<file path="src/rtl/fetch_queue.sv">
// fetch_queue: instruction fetch front end with a DEPTH-entry queue between
// the PC generator and decode.
//   clk, rst                : clock, asynchronous active-low reset
//   redirect_valid/pc       : flush the queue and refetch from redirect_pc
//   imem_req_valid/ready/addr : pipelined fetch request (credit limited)
//   imem_rsp_valid/data     : in-order fetch responses, one per request
//   out_valid/ready/pc/instr: queue head towards decode
//   occupancy               : number of valid queue entries
module fetch_queue #(
  parameter int unsigned     XLEN     = 32,
  parameter int unsigned     DEPTH    = 4,
  parameter logic [XLEN-1:0] RESET_PC = '0
) (
  input  logic                       clk,
  input  logic                       rst,
  input  logic                       redirect_valid,
  input  logic [XLEN-1:0]            redirect_pc,
  output logic                       imem_req_valid,
  input  logic                       imem_req_ready,
  output logic [XLEN-1:0]            imem_req_addr,
  input  logic                       imem_rsp_valid,
  input  logic [XLEN-1:0]            imem_rsp_data,
  output logic                       out_valid,
  input  logic                       out_ready,
  output logic [XLEN-1:0]            out_pc,
  output logic [XLEN-1:0]            out_instr,
  output logic [$clog2(DEPTH):0]     occupancy
);

  localparam int unsigned PW = $clog2(DEPTH);
  localparam int unsigned CW = PW + 1;
  localparam int unsigned SW = CW + 1;

  logic            run_q;
  logic            valid_q;
  logic [XLEN-1:0] fetch_pc_q, fetch_pc_d;
  logic [CW-1:0]   count_q, count_d;
  logic [CW-1:0]   outst_q, outst_d;
  logic [CW-1:0]   drop_q, drop_d;
  logic [PW-1:0]   rd_ptr_q, rd_ptr_d;
  logic [PW-1:0]   wr_ptr_q, wr_ptr_d;
  logic [XLEN-1:0] pc_mem    [DEPTH];
  logic [XLEN-1:0] instr_mem [DEPTH];

  logic            credit_ok;
  logic            req_fire;
  logic            rsp_ok;
  logic            push;
  logic            pop;
  logic [CW-1:0]   live;
  logic [XLEN-1:0] rsp_pc;

  // Handshake qualification and PC of the oldest live in-flight request.
  // Live requests were issued back to back since the last redirect, so the
  // oldest one sits live*4 bytes behind fetch_pc; no PC FIFO storage needed.
  always_comb begin
    credit_ok      = (SW'(count_q) + SW'(outst_q)) < SW'(DEPTH);
    imem_req_valid = run_q && credit_ok && !redirect_valid;
    req_fire       = imem_req_valid && imem_req_ready;
    rsp_ok         = imem_rsp_valid && (outst_q != '0);
    push           = rsp_ok && (drop_q == '0) && !redirect_valid;
    pop            = valid_q && out_ready && !redirect_valid;
    live           = outst_q - drop_q;
    rsp_pc         = fetch_pc_q - (XLEN'(live) << 2);
  end

  // Next-state logic; a redirect overrides every other event.
  always_comb begin
    fetch_pc_d = fetch_pc_q;
    count_d    = count_q;
    outst_d    = outst_q;
    drop_d     = drop_q;
    rd_ptr_d   = rd_ptr_q;
    wr_ptr_d   = wr_ptr_q;
    if (redirect_valid) begin
      fetch_pc_d = {redirect_pc[XLEN-1:2], 2'b00};
      count_d    = '0;
      rd_ptr_d   = '0;
      wr_ptr_d   = '0;
      outst_d    = outst_q - CW'(rsp_ok);
      // Everything still in flight after this cycle is stale.
      drop_d     = outst_q - CW'(rsp_ok);
    end else begin
      if (req_fire) fetch_pc_d = fetch_pc_q + XLEN'(4);
      count_d = count_q + CW'(push) - CW'(pop);
      outst_d = outst_q + CW'(req_fire) - CW'(rsp_ok);
      drop_d  = drop_q - CW'(rsp_ok && (drop_q != '0));
      if (push) wr_ptr_d = wr_ptr_q + PW'(1);
      if (pop)  rd_ptr_d = rd_ptr_q + PW'(1);
    end
  end

  // Control state registers.
  always_ff @(posedge clk or negedge rst) begin
    if (!rst) begin
      run_q      <= 1'b0;
      valid_q    <= 1'b0;
      fetch_pc_q <= RESET_PC;
      count_q    <= '0;
      outst_q    <= '0;
      drop_q     <= '0;
      rd_ptr_q   <= '0;
      wr_ptr_q   <= '0;
    end else begin
      run_q      <= 1'b1;
      valid_q    <= (count_d != '0);
      fetch_pc_q <= fetch_pc_d;
      count_q    <= count_d;
      outst_q    <= outst_d;
      drop_q     <= drop_d;
      rd_ptr_q   <= rd_ptr_d;
      wr_ptr_q   <= wr_ptr_d;
    end
  end

  // Queue payload storage; contents are only meaningful under count_q.
  always_ff @(posedge clk) begin
    if (push) begin
      pc_mem[wr_ptr_q]    <= rsp_pc;
      instr_mem[wr_ptr_q] <= imem_rsp_data;
    end
  end

  assign imem_req_addr = fetch_pc_q;
  assign out_valid     = valid_q;
  assign out_pc        = pc_mem[rd_ptr_q];
  assign out_instr     = instr_mem[rd_ptr_q];
  assign occupancy     = count_q;

endmodule

</file>
<file path="config.mk">
export PLATFORM = asap7
export DESIGN_NAME = fetch_queue
export DESIGN_NICKNAME = d
export VERILOG_FILES = /design/src/rtl/fetch_queue.sv
export SDC_FILE = /design/constraint.sdc
export NUM_CORES = 1
export LEC_CHECK = 0
export BUFFER_PORTS_ARGS = -buffer_cell BUFx2_ASAP7_75t_R
export CORE_MARGIN = 1
export CORE_UTILIZATION = 25
export CORNER = WC
export CTS_CLUSTER_DIAMETER = 10
export DETAILED_ROUTE_END_ITERATION = 10
export PLACE_DENSITY = 0.5
export SYNTH_ARGS = -nofsm -noshare
export SYNTH_HDL_FRONTEND = slang
export SYNTH_SLANG_ARGS = --single-unit
</file>
<file path="constraint.sdc">
# times in ps, capacitances in fF
create_clock -name clk -period 610 [get_ports clk]
set_input_delay 91.5 -clock clk [delete_from_list [all_inputs] [get_ports clk]]
set_output_delay 91.5 -clock clk [all_outputs]
set_load 2 [all_outputs]
</file>
<file path="asap7_excerpts/config.mk">
# From asap7/config.mk (excerpt)
# A value set with ?= is a default, which the design's own settings replace.
export DONT_USE_CELLS          = *x1p*_ASAP7* *xp*_ASAP7*
export DONT_USE_CELLS          += SDF* ICG*
export PLACE_DENSITY ?= 0.60
export MIN_ROUTING_LAYER       ?= M2
export MIN_CLK_ROUTING_LAYER   ?= M4
export MAX_ROUTING_LAYER       ?= M7
</file>
<file path="asap7_excerpts/tech.lef">
# From asap7/lef/asap7_tech_1x_201209.lef (excerpt)
LAYER M1
  TYPE ROUTING ;
  DIRECTION VERTICAL ;
  PITCH 0.036 ;
  WIDTH 0.018 ;
END M1
LAYER M2
  TYPE ROUTING ;
  DIRECTION HORIZONTAL ;
  WIDTH 0.018 ;
  PITCH 0.045 0.036 ;
END M2
LAYER M3
  TYPE ROUTING ;
  DIRECTION VERTICAL ;
  PITCH 0.036 ;
  WIDTH 0.018 ;
END M3
LAYER M4
  TYPE ROUTING ;
  DIRECTION HORIZONTAL ;
  PITCH 0.048 ;
  WIDTH 0.024 ;
END M4
LAYER M5
  TYPE ROUTING ;
  DIRECTION VERTICAL ;
  PITCH 0.048 ;
  WIDTH 0.024 ;
END M5
LAYER M6
  TYPE ROUTING ;
  DIRECTION HORIZONTAL ;
  PITCH 0.064 ;
  WIDTH 0.032 ;
END M6
LAYER M7
  TYPE ROUTING ;
  DIRECTION VERTICAL ;
  PITCH 0.064 ;
  WIDTH 0.032 ;
  TYPE ROUTING ;
  DIRECTION VERTICAL ;
END M7
# From asap7/lef/asap7sc7p5t_28_R_1x_220121a.lef (excerpt)
SITE asap7sc7p5t
  CLASS CORE ;
  SIZE 0.054 BY 0.270 ;
END asap7sc7p5t
</file>
<file path="asap7_excerpts/setRC.tcl">
# From asap7/setRC.tcl (excerpt)
# Resistance in kohm and capacitance in fF, per um of wire. Final timing uses extracted values instead.
set_layer_rc -layer M2 -resistance 4.62311E-02 -capacitance 1.84542E-01
set_layer_rc -layer M3 -resistance 3.63251E-02 -capacitance 1.53955E-01
set_layer_rc -layer M4 -resistance 2.03083E-02 -capacitance 1.89434E-01
set_layer_rc -layer M5 -resistance 1.93005E-02 -capacitance 1.71593E-01
set_layer_rc -layer M6 -resistance 1.18619E-02 -capacitance 1.76146E-01
set_layer_rc -layer M7 -resistance 1.25311E-02 -capacitance 1.47030E-01
set_wire_rc -signal -resistance 3.23151E-02 -capacitance 1.73323E-01
set_wire_rc -clock -resistance 5.13971E-02 -capacitance 1.44549E-01
</file>
<file path="asap7_excerpts/cells.lib">
/* An excerpt, not the whole library; the values are those that the flow read. It holds, for a
   selection of cell families, the type with the most instances after synthesis of run 1. It also
   covers part of the worst setup path after layout of run 1. Delay tables are given for some arcs
   of that path. All files have the units and conditions of the first. Everything else is left out.
   */
/* asap7/lib/NLDM/asap7sc7p5t_AO_RVT_SS_nldm_211120.lib.gz */
library (asap7sc7p5t_AO_RVT_SS_nldm_211120) {
  delay_model : table_lookup;
  capacitive_load_unit (1,ff);
  leakage_power_unit : "1pW";
  time_unit : "1ps";
  voltage_unit : "1V";
  nom_temperature : 100;
  nom_voltage : 0.63;
  operating_conditions (PVT_0P63V_100C) {
    process : 1;
    temperature : 100;
    voltage : 0.63;
  }
  cell (AO21x1_ASAP7_75t_R) {
    area : 0.08748;
    leakage_power () {
      value : 1595.57;
    }
    pin (Y) {
      direction : output;
      function : "(A1 * A2) + (B)";
    }
    pin (A1) {
      direction : input;
      capacitance : 0.514506;
      rise_capacitance : 0.514506;
      fall_capacitance : 0.50706;
    }
    pin (A2) {
      direction : input;
      capacitance : 0.528252;
      rise_capacitance : 0.528014;
      fall_capacitance : 0.528252;
    }
    pin (B) {
      direction : input;
      capacitance : 0.529141;
      rise_capacitance : 0.525341;
      fall_capacitance : 0.529141;
    }
  }
}
/* asap7/lib/NLDM/asap7sc7p5t_INVBUF_RVT_SS_nldm_220122.lib.gz */
library (asap7sc7p5t_INVBUF_RVT_SS_nldm_211120) {
  cell (BUFx2_ASAP7_75t_R) {
    area : 0.0729;
    leakage_power () {
      value : 1885.9;
    }
    pin (Y) {
      direction : output;
      function : "A";
    }
    pin (A) {
      direction : input;
      capacitance : 0.5065;
      rise_capacitance : 0.5065;
      fall_capacitance : 0.506375;
    }
  }
  cell (INVx1_ASAP7_75t_R) {
    area : 0.04374;
    leakage_power () {
      value : 707.158;
    }
    pin (Y) {
      direction : output;
      function : "!A";
    }
    pin (A) {
      direction : input;
      capacitance : 0.578766;
      rise_capacitance : 0.578766;
      fall_capacitance : 0.578112;
    }
  }
}
/* asap7/lib/NLDM/asap7sc7p5t_SEQ_RVT_SS_nldm_220123.lib */
library (asap7sc7p5t_SEQ_RVT_SS_nldm_220123) {
  cell (DFFHQNx1_ASAP7_75t_R) {
    area : 0.2916;
    leakage_power () {
      value : 3148.24;
    }
    pin (QN) {
      direction : output;
      function : "IQN";
    }
    pin (CLK) {
      direction : input;
      capacitance : 0.446638;
      rise_capacitance : 0.446567;
      fall_capacitance : 0.446638;
    }
    pin (D) {
      direction : input;
      capacitance : 0.524726;
      rise_capacitance : 0.524726;
      fall_capacitance : 0.518657;
    }
    ff (IQN,IQNN) {
      clocked_on : "CLK";
      next_state : "!D";
    }
  }
}
/* asap7/lib/NLDM/asap7sc7p5t_SIMPLE_RVT_SS_nldm_211120.lib.gz */
library (asap7sc7p5t_SIMPLE_RVT_SS_nldm_211120) {
  lu_table_template (delay_template_7x7_x1) {
    variable_1 : input_net_transition;
    variable_2 : total_output_net_capacitance;
  }
  cell (AND4x1_ASAP7_75t_R) {
    area : 0.10206;
    pin (Y) {
      direction : output;
      function : "(A * B * C * D)";
      timing () {
        related_pin : "D";
        timing_sense : positive_unate;
        timing_type : combinational;
        cell_rise (delay_template_7x7_x1) {
          index_1 ("5, 10, 20, 40, 80, 160, 320");
          index_2 ("0.72, 1.44, 2.88, 5.76, 11.52, 23.04, 46.08");
          values ( \
            "43.3914, 49.9069, 60.9127, 80.4772, 117.769, 191.556, 338.79", \
            "44.5257, 51.027, 62.0362, 81.602, 118.901, 192.684, 339.922", \
            "46.4281, 52.9465, 63.9305, 83.499, 120.806, 194.587, 341.828", \
            "49.7909, 56.275, 67.2258, 86.797, 124.097, 197.876, 345.118", \
            "55.1889, 61.8948, 73.0476, 92.7274, 130.075, 203.869, 351.122", \
            "63.6365, 70.4757, 81.997, 101.987, 139.692, 213.554, 360.796", \
            "76.2122, 83.6439, 95.6035, 116.203, 154.206, 228.543, 376.109" \
          );
        }
      }
    }
    pin (A) {
      direction : input;
      capacitance : 0.553061;
      rise_capacitance : 0.552403;
      fall_capacitance : 0.553061;
    }
    pin (B) {
      direction : input;
      capacitance : 0.510941;
      rise_capacitance : 0.510941;
      fall_capacitance : 0.502132;
    }
    pin (C) {
      direction : input;
      capacitance : 0.507309;
      rise_capacitance : 0.507309;
      fall_capacitance : 0.496968;
    }
    pin (D) {
      direction : input;
      capacitance : 0.526481;
      rise_capacitance : 0.526481;
      fall_capacitance : 0.514802;
    }
  }
  cell (NAND2x2_ASAP7_75t_R) {
    area : 0.1458;
    pin (Y) {
      direction : output;
      function : "(!A) + (!B)";
      timing () {
        related_pin : "A";
        timing_sense : negative_unate;
        timing_type : combinational;
        cell_fall (delay_template_7x7_x1) {
          index_1 ("5, 10, 20, 40, 80, 160, 320");
          index_2 ("1.44, 2.88, 5.76, 11.52, 23.04, 46.08, 92.16");
          values ( \
            "10.3415, 13.5526, 19.9068, 32.5684, 57.8517, 108.4, 209.45", \
            "11.9197, 15.1628, 21.5337, 34.2076, 59.4961, 110.036, 211.097", \
            "14.4931, 17.9546, 24.353, 37.0428, 62.3355, 112.922, 213.964", \
            "18.0877, 22.2711, 29.5477, 42.3954, 67.8108, 118.334, 219.322", \
            "22.9801, 28.4405, 37.457, 52.4143, 78.4408, 128.846, 230.238", \
            "28.4768, 36.2858, 48.2691, 67.5637, 97.9815, 150.687, 251.594", \
            "33.2281, 44.5056, 62.0532, 88.3491, 127.489, 189.417, 294.918" \
          );
        }
      }
    }
    pin (A) {
      direction : input;
      capacitance : 1.79122;
      rise_capacitance : 1.79122;
      fall_capacitance : 1.73033;
    }
    pin (B) {
      direction : input;
      capacitance : 1.91095;
      rise_capacitance : 1.91095;
      fall_capacitance : 1.90864;
    }
  }
  cell (NOR2x1_ASAP7_75t_R) {
    area : 0.08748;
    leakage_power () {
      value : 1352.53;
    }
    pin (Y) {
      direction : output;
      function : "(!A * !B)";
    }
    pin (A) {
      direction : input;
      capacitance : 0.940205;
      rise_capacitance : 0.913092;
      fall_capacitance : 0.940205;
    }
    pin (B) {
      direction : input;
      capacitance : 0.955654;
      rise_capacitance : 0.955654;
      fall_capacitance : 0.953931;
    }
  }
}
</file>
# The excerpt's cells in the synthesized netlist of run 1
synth_cell_usage:
  columns: ["lib_cell", "n", "area_um2"]
  rows:
  - ["AO21x1", 331, 28.956]
  - ["DFFHQNx1", 248, 72.317]
  - ["NOR2x1", 183, 16.009]
  - ["BUFx2", 123, 8.967]
  - ["INVx1", 118, 5.161]
  - ["AND4x1", 25, 2.552]
  - ["other types (28)", 613, 76.749]
  - ["total", 1641, 210.710]

# Cell delays on the worst setup path of the routed design of run 1
# Extracted parasitics: loads include the wires, and delays are computed at the effective capacitance, not at the whole load.
layout_launch:
  path_type: "register -> register"
  launch_clk_at_ps: 143.6
layout_arcs:
  columns: ["lib_cell", "arc", "edge_in_out", "wire_delay_in_ps", "in_slew_ps", "output_load_fF", "arc_delay_ps"]
  rows:
  - ["DFFASRHQNx1", "CLK -> QN", "rise -> fall", 0.0, 23.3, 2.38, 105.6]
  - ["INVx3", "A -> Y", "fall -> rise", 0.2, 55.6, 1.91, 20.6]
  - ["NAND2x2", "A -> Y", "rise -> fall", 0.2, 24.6, 1.69, 15.9]
  - ["FAx1", "CI -> SN", "fall -> fall", 0.2, 23.5, 1.45, 83.5]
  - ["FAx1", "CI -> CON", "fall -> rise", 0.1, 74.7, 2.07, 66.5]
  - ["BUFx2", "A -> Y", "rise -> rise", 0.2, 96.4, 1.30, 49.2]
  - ["BUFx6f", "A -> Y", "rise -> rise", 0.1, 18.7, 3.44, 26.2]
  - ["MAJx3", "B -> Y", "rise -> rise", 0.1, 14.7, 7.31, 56.6]
  - ["BUFx2", "A -> Y", "rise -> rise", 0.6, 48.3, 1.91, 40.5]
  - ["AND4x1", "D -> Y", "rise -> rise", 0.1, 20.9, 0.94, 48.5]
  - ["XNOR2x2", "B -> Y", "rise -> fall", 0.1, 28.7, 2.35, 61.8]
  - ["AO21x1", "A2 -> Y", "fall -> fall", 0.1, 24.6, 0.65, 33.5]
layout_capture:
  t_arrival_ps: 754.2
  t_required_ps: 744.4
  slack_ps: -9.8

==> impl_metrics.tcl, run 1 <==
set metrics [dict create \
    grt_pass1_vias 13800 \
    ys_ff_latch 293 \
    synthAdderAreaFrac_pct 0.671 \
    cts_sinks 293 \
    drive_gt1_share_pct 34.9 \
    violations "negative setup slack" \
    crit_buf_inv 4 \
    r2r_cells 11 \
    core_area_um2 838 \
    grt_max_degree 65 \
    insertion_delay_ps 144 \
    grt_overflow 0 \
    rsz0062_at_grt "true" \
    ys_warn_count 1 \
    worst_ep_arrival_time_ps 754 \
    drt-m2-wl_um 2250 \
    min-delay-path-class "in2reg" \
    fin_skew_ps 21.4 \
    dp_hpwl_um 3380 \
    seq_area_um2 89.4 \
    tightest_slew_ps 241 \
    crit_family "adder cells" \
    clkTransAtPathRegs_ps 23 \
    r2r-end "pc_mem[2][8]$_DFFE_PP_" \
    cts_buffer_depth 3 \
    crit_slowest_cell "DFFASRHQNx1" \
    die_h_um 31.0 \
    final_nets 1967 \
    multi_input_area_um2 107 \
    dieWidth_um 31.0 \
    wl_m4_um 422 \
    netlist_area_um2 211 \
    grt_pass1_wl_um 7710 \
    syn2layout_area_growth_pct 18.3 \
    hp-start "redirect_pc[25]" \
    rows 107 \
    period_share_pct 102 \
    via_per_inst 6.90 \
    htree_num_levels 1 \
    fillCellCount 3737 \
    routedWlPerCell_um 2.38 \
    drt_wl_total_um 5190 \
    cts_buffers 24 \
    antenna-diode-count 0 \
    gp_congestion 0.527 \
    r2r_slack_ps -10 \
    vias 15000 \
    ioPinCount 171 \
    slowest_delay_ps 106 \
    max_clock_freq_mhz 1610 \
    top_layer_used "M5" \
    numPortBuffers 164 \
    maxSlewHeadroom_pct 24.6 \
    crit_path_end_kind "flip-flop" \
    outcome "finished with violations" \
    crit_chain "INVx3 -> NAND2x2 -> FAx1 -> FAx1 -> BUFx2 -> BUFx6f -> MAJx3 -> BUFx2 -> AND4x1 -> XNOR2x2 -> AO21x1" \
    power_density_mw_per_mm2 7880 \
    drtIter0Drc 257 \
    cts_tree "done" \
    min_period_ps 620 \
    worstHoldEndpoint "imem_req_addr[25]$_DFFE_PN0P_" \
    clock-root-buffer "BUFx8" \
    synth_cell_types 34 \
    placed_area_um2 230 \
    cp-start-kind "flip-flop" \
    first_pass_iters 4 \
    p_total_mw 1.96 \
    die_area_um2 963 \
    tns_ps -137 \
    synth_area_per_cell_um2 0.128 \
    crit_fanout 8 \
    required_ps 744 \
    rr_startpoint "drop_q[0]$_DFF_PN0_" \
    grtUsageTotal_pct 6.23 \
    synth_simple_gate_area_share_pct 22.5 \
    synth_comb_area_leader "compound AO/OA/AOI/OAI gates" \
    peakVddDrop_mv 2.21 \
    synth_compound_area_share_pct 23.5 \
    design_area_um2 249 \
    p_leak_nw 3060 \
    setup_viol 26 \
    start_util_pct 25.2 \
    ys_seq_area_share_pct 42.4 \
    syn_inst 1641 \
    synth-xor-area-share_pct 3.66 \
    maxSlewViolCount 0 \
    wl_m3_um 2420 \
    ant_nets 0 \
    criticalPathCategory "reg2reg" \
    holdPathStages 3 \
    drc 0 \
    final_hold_viol_count 0 \
    fin_ws_ps -9.80 \
    drv_cap 0 \
]
## Yosys cell counts
cell type | count | share of area (%)
FAx1 | 5 | 0.48
AO21x1 | 331 | 14
AOI211x1 | 1 | 0.083
AO221x1 | 4 | 0.28
TIEHIx1 | 1 | 0.021
DFFHQNx1 | 248 | 34
AO22x1 | 2 | 0.12
XOR2x2 | 5 | 0.38
XNOR2x1 | 1 | 0.083
NAND3x1 | 1 | 0.076
XNOR2x2 | 42 | 3.2
OA21x2 | 22 | 1.1
AND5x1 | 12 | 0.66
OR5x1 | 4 | 0.22
OR3x1 | 24 | 1.0
AOI21x1 | 6 | 0.33
AND2x2 | 88 | 3.7
OR4x1 | 10 | 0.48
AND4x1 | 25 | 1.2
NOR2x1 | 183 | 7.6
BUFx2 | 123 | 4.3
AND3x1 | 27 | 1.1
OR2x2 | 73 | 3.0
NAND2x1 | 80 | 3.3
DFFASRHQNx1 | 45 | 8.1
BUFx3 | 12 | 0.50
BUFx6f | 1 | 0.069
NOR3x1 | 1 | 0.076
MAJx2 | 3 | 0.19
OA211x2 | 69 | 3.8
AO32x1 | 9 | 0.50
INVx1 | 118 | 2.4
OAI21x1 | 64 | 3.5
TIELOx1 | 1 | 0.021
## flip-flops by register name (all words and copies together), names as in the netlist
name and flops:
outst_q 3, rd_ptr_q 2, imem_req_addr 30, instr_mem 128, out_valid 1, pc_mem 120, drop_q 3, wr_ptr_q 2
occupancy 3, run_q 1
## worst max path at each step
| stage | from | depth (start not counted) | end |
|---|---|---|---|
| after detailed placement | outst_q[0]$_DFF_PN0_ | 11 | pc_mem[3][21]$_DFFE_PP_ |
| after global placement | outst_q[0]$_DFF_PN0_ | 10 | pc_mem[3][8]$_DFFE_PP_ |
| after floorplan | drop_q[0]$_DFF_PN0_ | 12 | pc_mem[1][21]$_DFFE_PP_ |
| final | drop_q[0]$_DFF_PN0_ | 11 | pc_mem[2][8]$_DFFE_PP_ |
| after global routing | drop_q[0]$_DFF_PN0_ | 11 | pc_mem[2][21]$_DFFE_PP_ |
| after CTS | drop_q[0]$_DFF_PN0_ | 11 | pc_mem[1][21]$_DFFE_PP_ |
## what timing repair did
item	CTS	global route
hold buffers	62	2
hold endpoints to repair	184	2
setup buffers	4	2
pin swaps	6	3
resized for setup	23	21
setup endpoints to repair	152	72
cloned	3	3
## worst register-to-register path, stage delays in order, from the launching register on
cell         delay, ps
DFFASRHQNx1        106
INVx3               21
NAND2x2             16
FAx1                84
FAx1                67
BUFx2               49
BUFx6f              26
MAJx3               57
BUFx2               41
AND4x1              49
XNOR2x2             62
AO21x1              34
## report_power, final
group	leakage, nW	internal [mW]	switching, mW
sequential	866	0.624	0.0820
combinational	1970	0.413	0.383
clock	228	0.262	0.196
total	3060	1.30	0.661
## final cells by class
type	count	share of cell area, %
tap	268	3.13
inverter	118	2.12
clock buffer	33	3.64
timing repair buffer	312	10.4
tie	50	0.877
sequential	293	35.9
clock inverter	10	1.19
multi-input combinational	1093	42.7
## logic make-up after synthesis
family,after synthesis
AOI/OAI and AO/OA,508
xor gates and xnor gates,48
adders and majority gates,8
buffers and inverters,254
DFF,293
other,2
and+or+nand+nor,528
## cells in the final DEF (no fill, tap or decap), drive strengths merged, types with 27 or more instances in the layout
master / netlist / routed
BUF: 136 / 345
AO21: 331 / 331
DFFHQN: 248 / 248
NOR2: 183 / 183
INV: 118 / 121
AND2: 88 / 88
NAND2: 80 / 80
OR2: 73 / 73
OA211: 69 / 69
OAI21: 64 / 64
TIEHI: 1 / 46
DFFASRHQN: 45 / 45
XNOR2: 43 / 43
AND3: 27 / 27
## layer usage
layer  GRT usage (%)  vias up
M1                 -     5905
M2              15.3     8288
M3              12.3      711
M4              1.81      107
M5             0.826        0
M6                 0        0
M7                 0        -
## per-stage QoR
step	util, %	hold slack [ps]	cells	setup WS, ps
after floorplan	-	63.3	1689	-16.3
after global placement	27.4	95.5	2058	-33.7
after detailed placement	27.4	96.9	2058	-30.2
after CTS	29.6	0.229	2170	-12.5
after global routing	29.8	4.34	2177	-36.3
final	29.8	14.0	2177	-9.80
Note: power is estimated with default switching activity, not from simulation.
==> inputs of run 2 (changes only) <==
Settings changed: PLACE_DENSITY 0.5 to 0.49.
Clock period 610 ps to 770 ps, I/O delays scaled along.
==> impl_metrics.tcl, run 2 (synthesis results as in run 1) <==
set metrics [dict create \
    outcome "finished clean" \
    crit_fanout 78 \
    via_per_inst 6.96 \
    min-delay-path-class "in2reg" \
    min_period_ps 753 \
    rsz0062_at_grt "false" \
    final_common_cell "AO21x1" \
    cts_buffers 23 \
    grt_overflow 0 \
    rows 107 \
    antenna-diode-count 0 \
    required_ps 655 \
    max_clock_freq_mhz 1330 \
    power_density_mw_per_mm2 6220 \
    syn2layout_area_growth_pct 13.2 \
    peakVddDrop_mv 1.81 \
    r2r_slack_ps 54 \
    period_share_pct 97.7 \
    final_nets 1864 \
    dp_hpwl_um 3290 \
    whs_ps 11.2 \
    drt_wl_total_um 4940 \
    max_flop_register "instr_mem" \
    ant_nets 0 \
    numPortBuffers 164 \
    cts_sinks 293 \
    drive_gt1_share_pct 30.8 \
    drv_cap 0 \
    ioPinCount 171 \
    criticalPathCategory "reg2out" \
    insertion_delay_ps 140 \
    core_area_um2 838 \
    start_util_pct 25.2 \
    drc 0 \
    tightest_slew_ps 247 \
    die_h_um 31.0 \
    drtIter0Drc 302 \
    mostFrequentLayoutCells "331 x AO21x1, 248 x DFFHQNx1, 190 x BUFx2" \
    p_leak_nw 2860 \
    clkTransAtPathRegs_ps 24 \
    dieWidth_um 31.0 \
    cts_tree "done" \
    gp_congestion 0.539 \
    worst_ep_arrival_time_ps 637 \
    htree_num_levels 1 \
    maxSlewViolCount 0 \
    setup_viol 0 \
    crit_path_end_kind "primary output" \
    first_pass_iters 4 \
    grt_max_degree 81 \
    cp-start-kind "flip-flop" \
    maxSlewHeadroom_pct 22.7 \
    cts_buffer_depth 3 \
    fin_util_pct 28.5 \
    tns_ps 0 \
    vias 14400 \
    dp_cells 2028 \
    routedWlPerCell_um 2.38 \
    largest_reg_flops 128 \
    final_cells 2073 \
    fin_skew_ps 17.6 \
    grt_pass1_wl_um 7520 \
    grtUsageTotal_pct 6.05 \
    die_area_um2 963 \
    final_hold_viol_count 0 \
    grt_pass1_vias 13600 \
    clock-root-buffer "BUFx8" \
]
[run 2: cell types whose count changed in the layout (fill, tap and decap cells not counted), sizes merged]
cell     change
BUF        -104
CKINVDC      +1
MAJ          -1
[run 2: what timing repair did]
item,in CTS,in global routing
endpoints found under the hold margin,23,0
setup endpoints to repair,0,3
hold buffers,4,0
setup buffers,0,0
gates resized for setup,0,1
[run 2: area by class of cell]
type | instances | area [µm²]
sequential | 293 | 89.4
clock inverter | 11 | 3.15
timing repair buffer | 211 | 16.5
clock buffer | 30 | 8.44
tap | 268 | 7.81
fill | 3700 | 599
inverter | 118 | 5.22
tie | 50 | 2.19
multi-input combinational | 1092 | 106
[run 2: worst max-delay path, stage by stage (launching register included)]
cell         delay, ps
DFFASRHQNx1        103
BUFx5               77
BUFx6f              82
OR2x2               77
OAI21x1             17
AO21x1              37
BUFx2               38
[run 2: power breakdown]
group / internal [mW] / leakage, nW / switching [mW]
Combinational: 0.288 / 1780 / 0.280
Sequential: 0.494 / 866 / 0.0694
Clock: 0.194 / 216 / 0.154
[run 2: routing by layer]
| layer | global-route usage (%) | vias up | wire (µm) |
|---|---|---|---|
| M1 | - | 5695 | - |
| M2 | 14.4 | 8032 | 2100 |
| M3 | 12.2 | 612 | 2330 |
| M4 | 1.91 | 98 | 397 |
| M5 | 0.983 | 0 | 110 |
| M6 | 0 | 0 | 0 |
| M7 | 0 | - | 0 |
[run 2: final timing paths]
| check | endpoint | startpoint | cells after the start |
|---|---|---|---|
| max | out_instr[4] | rd_ptr_q[0]$_DFFE_PN0P_ | 6 |
| min | imem_req_addr[11]$_DFFE_PN0P_ | redirect_pc[11] | 2 |
| max reg2reg | pc_mem[2][29]$_DFFE_PP_ | outst_q[1]$_DFF_PN0_ | 10 |
| min reg2reg | pc_mem[1][2]$_DFFE_PP_ | pc_mem[1][2]$_DFFE_PP_ | 2 |
| max in group asynchronous | imem_req_addr[21]$_DFFE_PN0P_ | rst | 3 |
| min in group asynchronous | imem_req_addr[4]$_DFFE_PN0P_ | rst | 2 |
[run 2: through the flow]
stage,power (mW),worst slack (ps),area (µm²)
final,1.48,17.5,239
after global routing,1.55,3.74,239
after CTS,1.50,17.7,239
after detailed placement,1.15,52.2,227
after global placement,1.15,54.8,227
after floorplan,1.01,78.8,213
==> inputs of run 3 (changes only) <==
Settings changed: ABC_AREA set to 1.
==> impl_metrics.tcl, run 3 <==
set metrics [dict create \
    crit_fanout 6 \
    clkTransAtPathRegs_ps 23 \
    grt_overflow 0 \
    max_flop_register "instr_mem" \
    power_density_mw_per_mm2 6050 \
    vias 14600 \
    ys_seq_area_share_pct 41.7 \
    mostFrequentLayoutCells "415 x AO21x1, 248 x DFFHQNx1, 205 x NOR2x1" \
    seq_power_share_pct 38.1 \
    cts_setup_buffers 0 \
    synth_compound_area_share_pct 27.1 \
    cts_buffers 23 \
    dominantRegCellSynth "DFFHQNx1" \
    ioPinCount 171 \
    yosys-top-cells-area "DFFHQNx1 34%, AO21x1 17%, NOR2x1 8.4%" \
    power.switching_mw 0.489 \
    clock-root-buffer "BUFx8" \
    crit_slowest_cell "FAx1" \
    core_area_um2 852 \
    max_clock_freq_mhz 1430 \
    drive_gt1_share_pct 24.8 \
    grt_pass1_wl_um 7690 \
    die_area_um2 977 \
    rsz0062_at_grt "false" \
    r2r_cells 11 \
    first_pass_iters 4 \
    maxSlewViolCount 0 \
    final_nets 1870 \
    drc 0 \
    p_int_mw 0.967 \
    ys_warn_count 1 \
    combPwrFrac_pct 37.8 \
    cts_buffer_depth 3 \
    p_leak_nw 2760 \
    final_hold_viol_count 0 \
    tightest_slew_ps 237 \
    ctsResizeCount 0 \
    gp_congestion 0.549 \
    dp_hpwl_um 3430 \
    cp-start-kind "flip-flop" \
    antenna-diode-count 0 \
    required_ps 877 \
    die_h_um 31.3 \
    clock_power_share_pct 24.1 \
    crit_path_end_kind "flip-flop" \
    synth.most_common_cell "AO21x1" \
    tns_ps 0 \
    setup_viol 0 \
    synthAdderAreaFrac_pct 0.599 \
    min_period_ps 700 \
    routedWlPerCell_um 2.47 \
    ys_async_sr_fraction_pct 15.4 \
    min-delay-path-class "in2async" \
    grt_pass1_vias 13700 \
    start_util_pct 25.1 \
    maxSlewHeadroom_pct 25.8 \
    cts_sinks 293 \
    synthTopCellsByCount "415 x AO21x1, 248 x DFFHQNx1, 205 x NOR2x1" \
    drv_cap 0 \
    final_common_cell "AO21x1" \
    numPortBuffers 164 \
    slowest_delay_ps 104 \
    via_per_inst 7.00 \
    fin_skew_ps 15.8 \
    cts_tree "done" \
    criticalPathCategory "reg2reg" \
    synth_area_per_cell_um2 0.131 \
    netlist_area_um2 214 \
    drtIter0Drc 280 \
    synth-xor-area-share_pct 3.22 \
    p_total_mw 1.46 \
    outcome "finished clean" \
    switching_share_pct 33.5 \
    htree_num_levels 1 \
    synth_top_area_cell "DFFHQNx1" \
    grtUsageTotal_pct 6.19 \
    worst_ep_arrival_time_ps 806 \
    r2r_slack_ps 70 \
    insertion_delay_ps 137 \
    synth_top_area_share_pct 33.8 \
    crit_chain "INVx1 -> FAx1 -> FAx1 -> AND2x2 -> INVx1 -> OAI21x1 -> NAND3x1 -> NOR2x1 -> XOR2x2 -> AND2x2 -> AOI21x1" \
    grt_max_degree 67 \
    largest_reg_flops 128 \
    syn_inst 1634 \
    period_share_pct 90.8 \
    drt_wl_total_um 5140 \
    synth_comb_area_leader "compound AO/OA/AOI/OAI gates" \
    dieWidth_um 31.3 \
    ctsHoldBuffers 8 \
    ys_ff_latch 293 \
    peakVddDrop_mv 1.49 \
    rows 108 \
    synth_cell_types 40 \
    synth_simple_gate_area_share_pct 20.4 \
    ant_nets 0 \
    syn2layout_area_growth_pct 12.5 \
]
==> run 3: changes by cell type in the layout (fill, tap and decap cells not counted), moves of 36 or more <==
cell,previous run,this run
AO21x1,331,415
AOI21x1,6,82
INVx1,116,80
OA211x2,69,1
OR2x2,73,1
XNOR2x2,42,0
XOR2x2,5,43
==> run 3: metal layers <==
metal / routed length, µm / global-route usage (%) / up-vias / part of all wire, %
M7: 0 / 0 / - / 0
M6: 0 / 0 / 0 / 0
M5: 128 / 0.952 / 0 / 2.5
M4: 434 / 1.85 / 100 / 8.5
M3: 2370 / 12.3 / 681 / 46
M2: 2200 / 15.0 / 8119 / 43
M1: - / - / 5678 / -
==> run 3: metrics by stage <==
step                hold WS [ps]  worst slack, ps  instances  area [µm²]  utilization (%)
floorplan                   72.7              102       1682         216                -
detailed placement          75.4             70.2       2026         228             26.8
CTS                        0.271             62.7       2076         240             28.2
global placement            74.8             70.9       2026         228             26.8
finish                      4.93             70.5       2083         241             28.3
global route              0.0235             26.6       2083         241             28.3
==> run 3: final cells by class <==
class | count | area (µm²)
clock inverter | 13 | 2.87
clock buffer | 29 | 8.60
timing repair buffer | 209 | 15.9
multi-input combinational | 1127 | 110
tie | 50 | 2.19
tap | 271 | 7.90
sequential | 293 | 89.4
fill | 3817 | 611
inverter | 91 | 4.23
==> run 3: cells by family (layout without fill, tap and decap cells) <==
group                    count (synthesis)  count (layout)
flip-flops                             293             293
AO/OA/AOI/OAI                          595             595
AND/OR/NAND/NOR                        482             482
buffers and inverters                  212             342
adder cells (fa/ha/maj)                  7               7
other                                    2              50
XOR/XNOR                                43              43
==> run 3: power groups by stage <==
| stage | sequential, mW | combinational, mW | clock [mW] |
|---|---|---|---|
| after floorplan | 0.555 | 0.443 | 0 |
| after global placement | 0.566 | 0.554 | 0 |
| after detailed placement | 0.567 | 0.557 | 0 |
| after CTS | 0.556 | 0.560 | 0.359 |
| after global routing | 0.561 | 0.586 | 0.370 |
| final | 0.556 | 0.552 | 0.351 |
==> run 3: worst max-delay path: cells and delay by family, from the launching register on <==
kind,cells,cell delay [ps]
AO/OA/AOI/OAI,2,42
buffers and inverters,2,58
AND/OR/NAND/NOR,4,217
flip-flops,1,103
adder cells (fa/ha/maj),2,179
XOR/XNOR,1,66
==> run 3: final timing paths <==
check,startpoint,end
min in group clk,redirect_pc[26],imem_req_addr[26]$_DFFE_PN0P_
max in group asynchronous,rst,drop_q[2]$_DFF_PN0_
hold / removal,rst,imem_req_addr[23]$_DFFE_PN0P_
setup / recovery,outst_q[1]$_DFF_PN0_,pc_mem[1][12]$_DFFE_PP_
setup reg to reg,outst_q[1]$_DFF_PN0_,pc_mem[1][12]$_DFFE_PP_
hold reg to reg,pc_mem[3][6]$_DFFE_PP_,pc_mem[3][6]$_DFFE_PP_
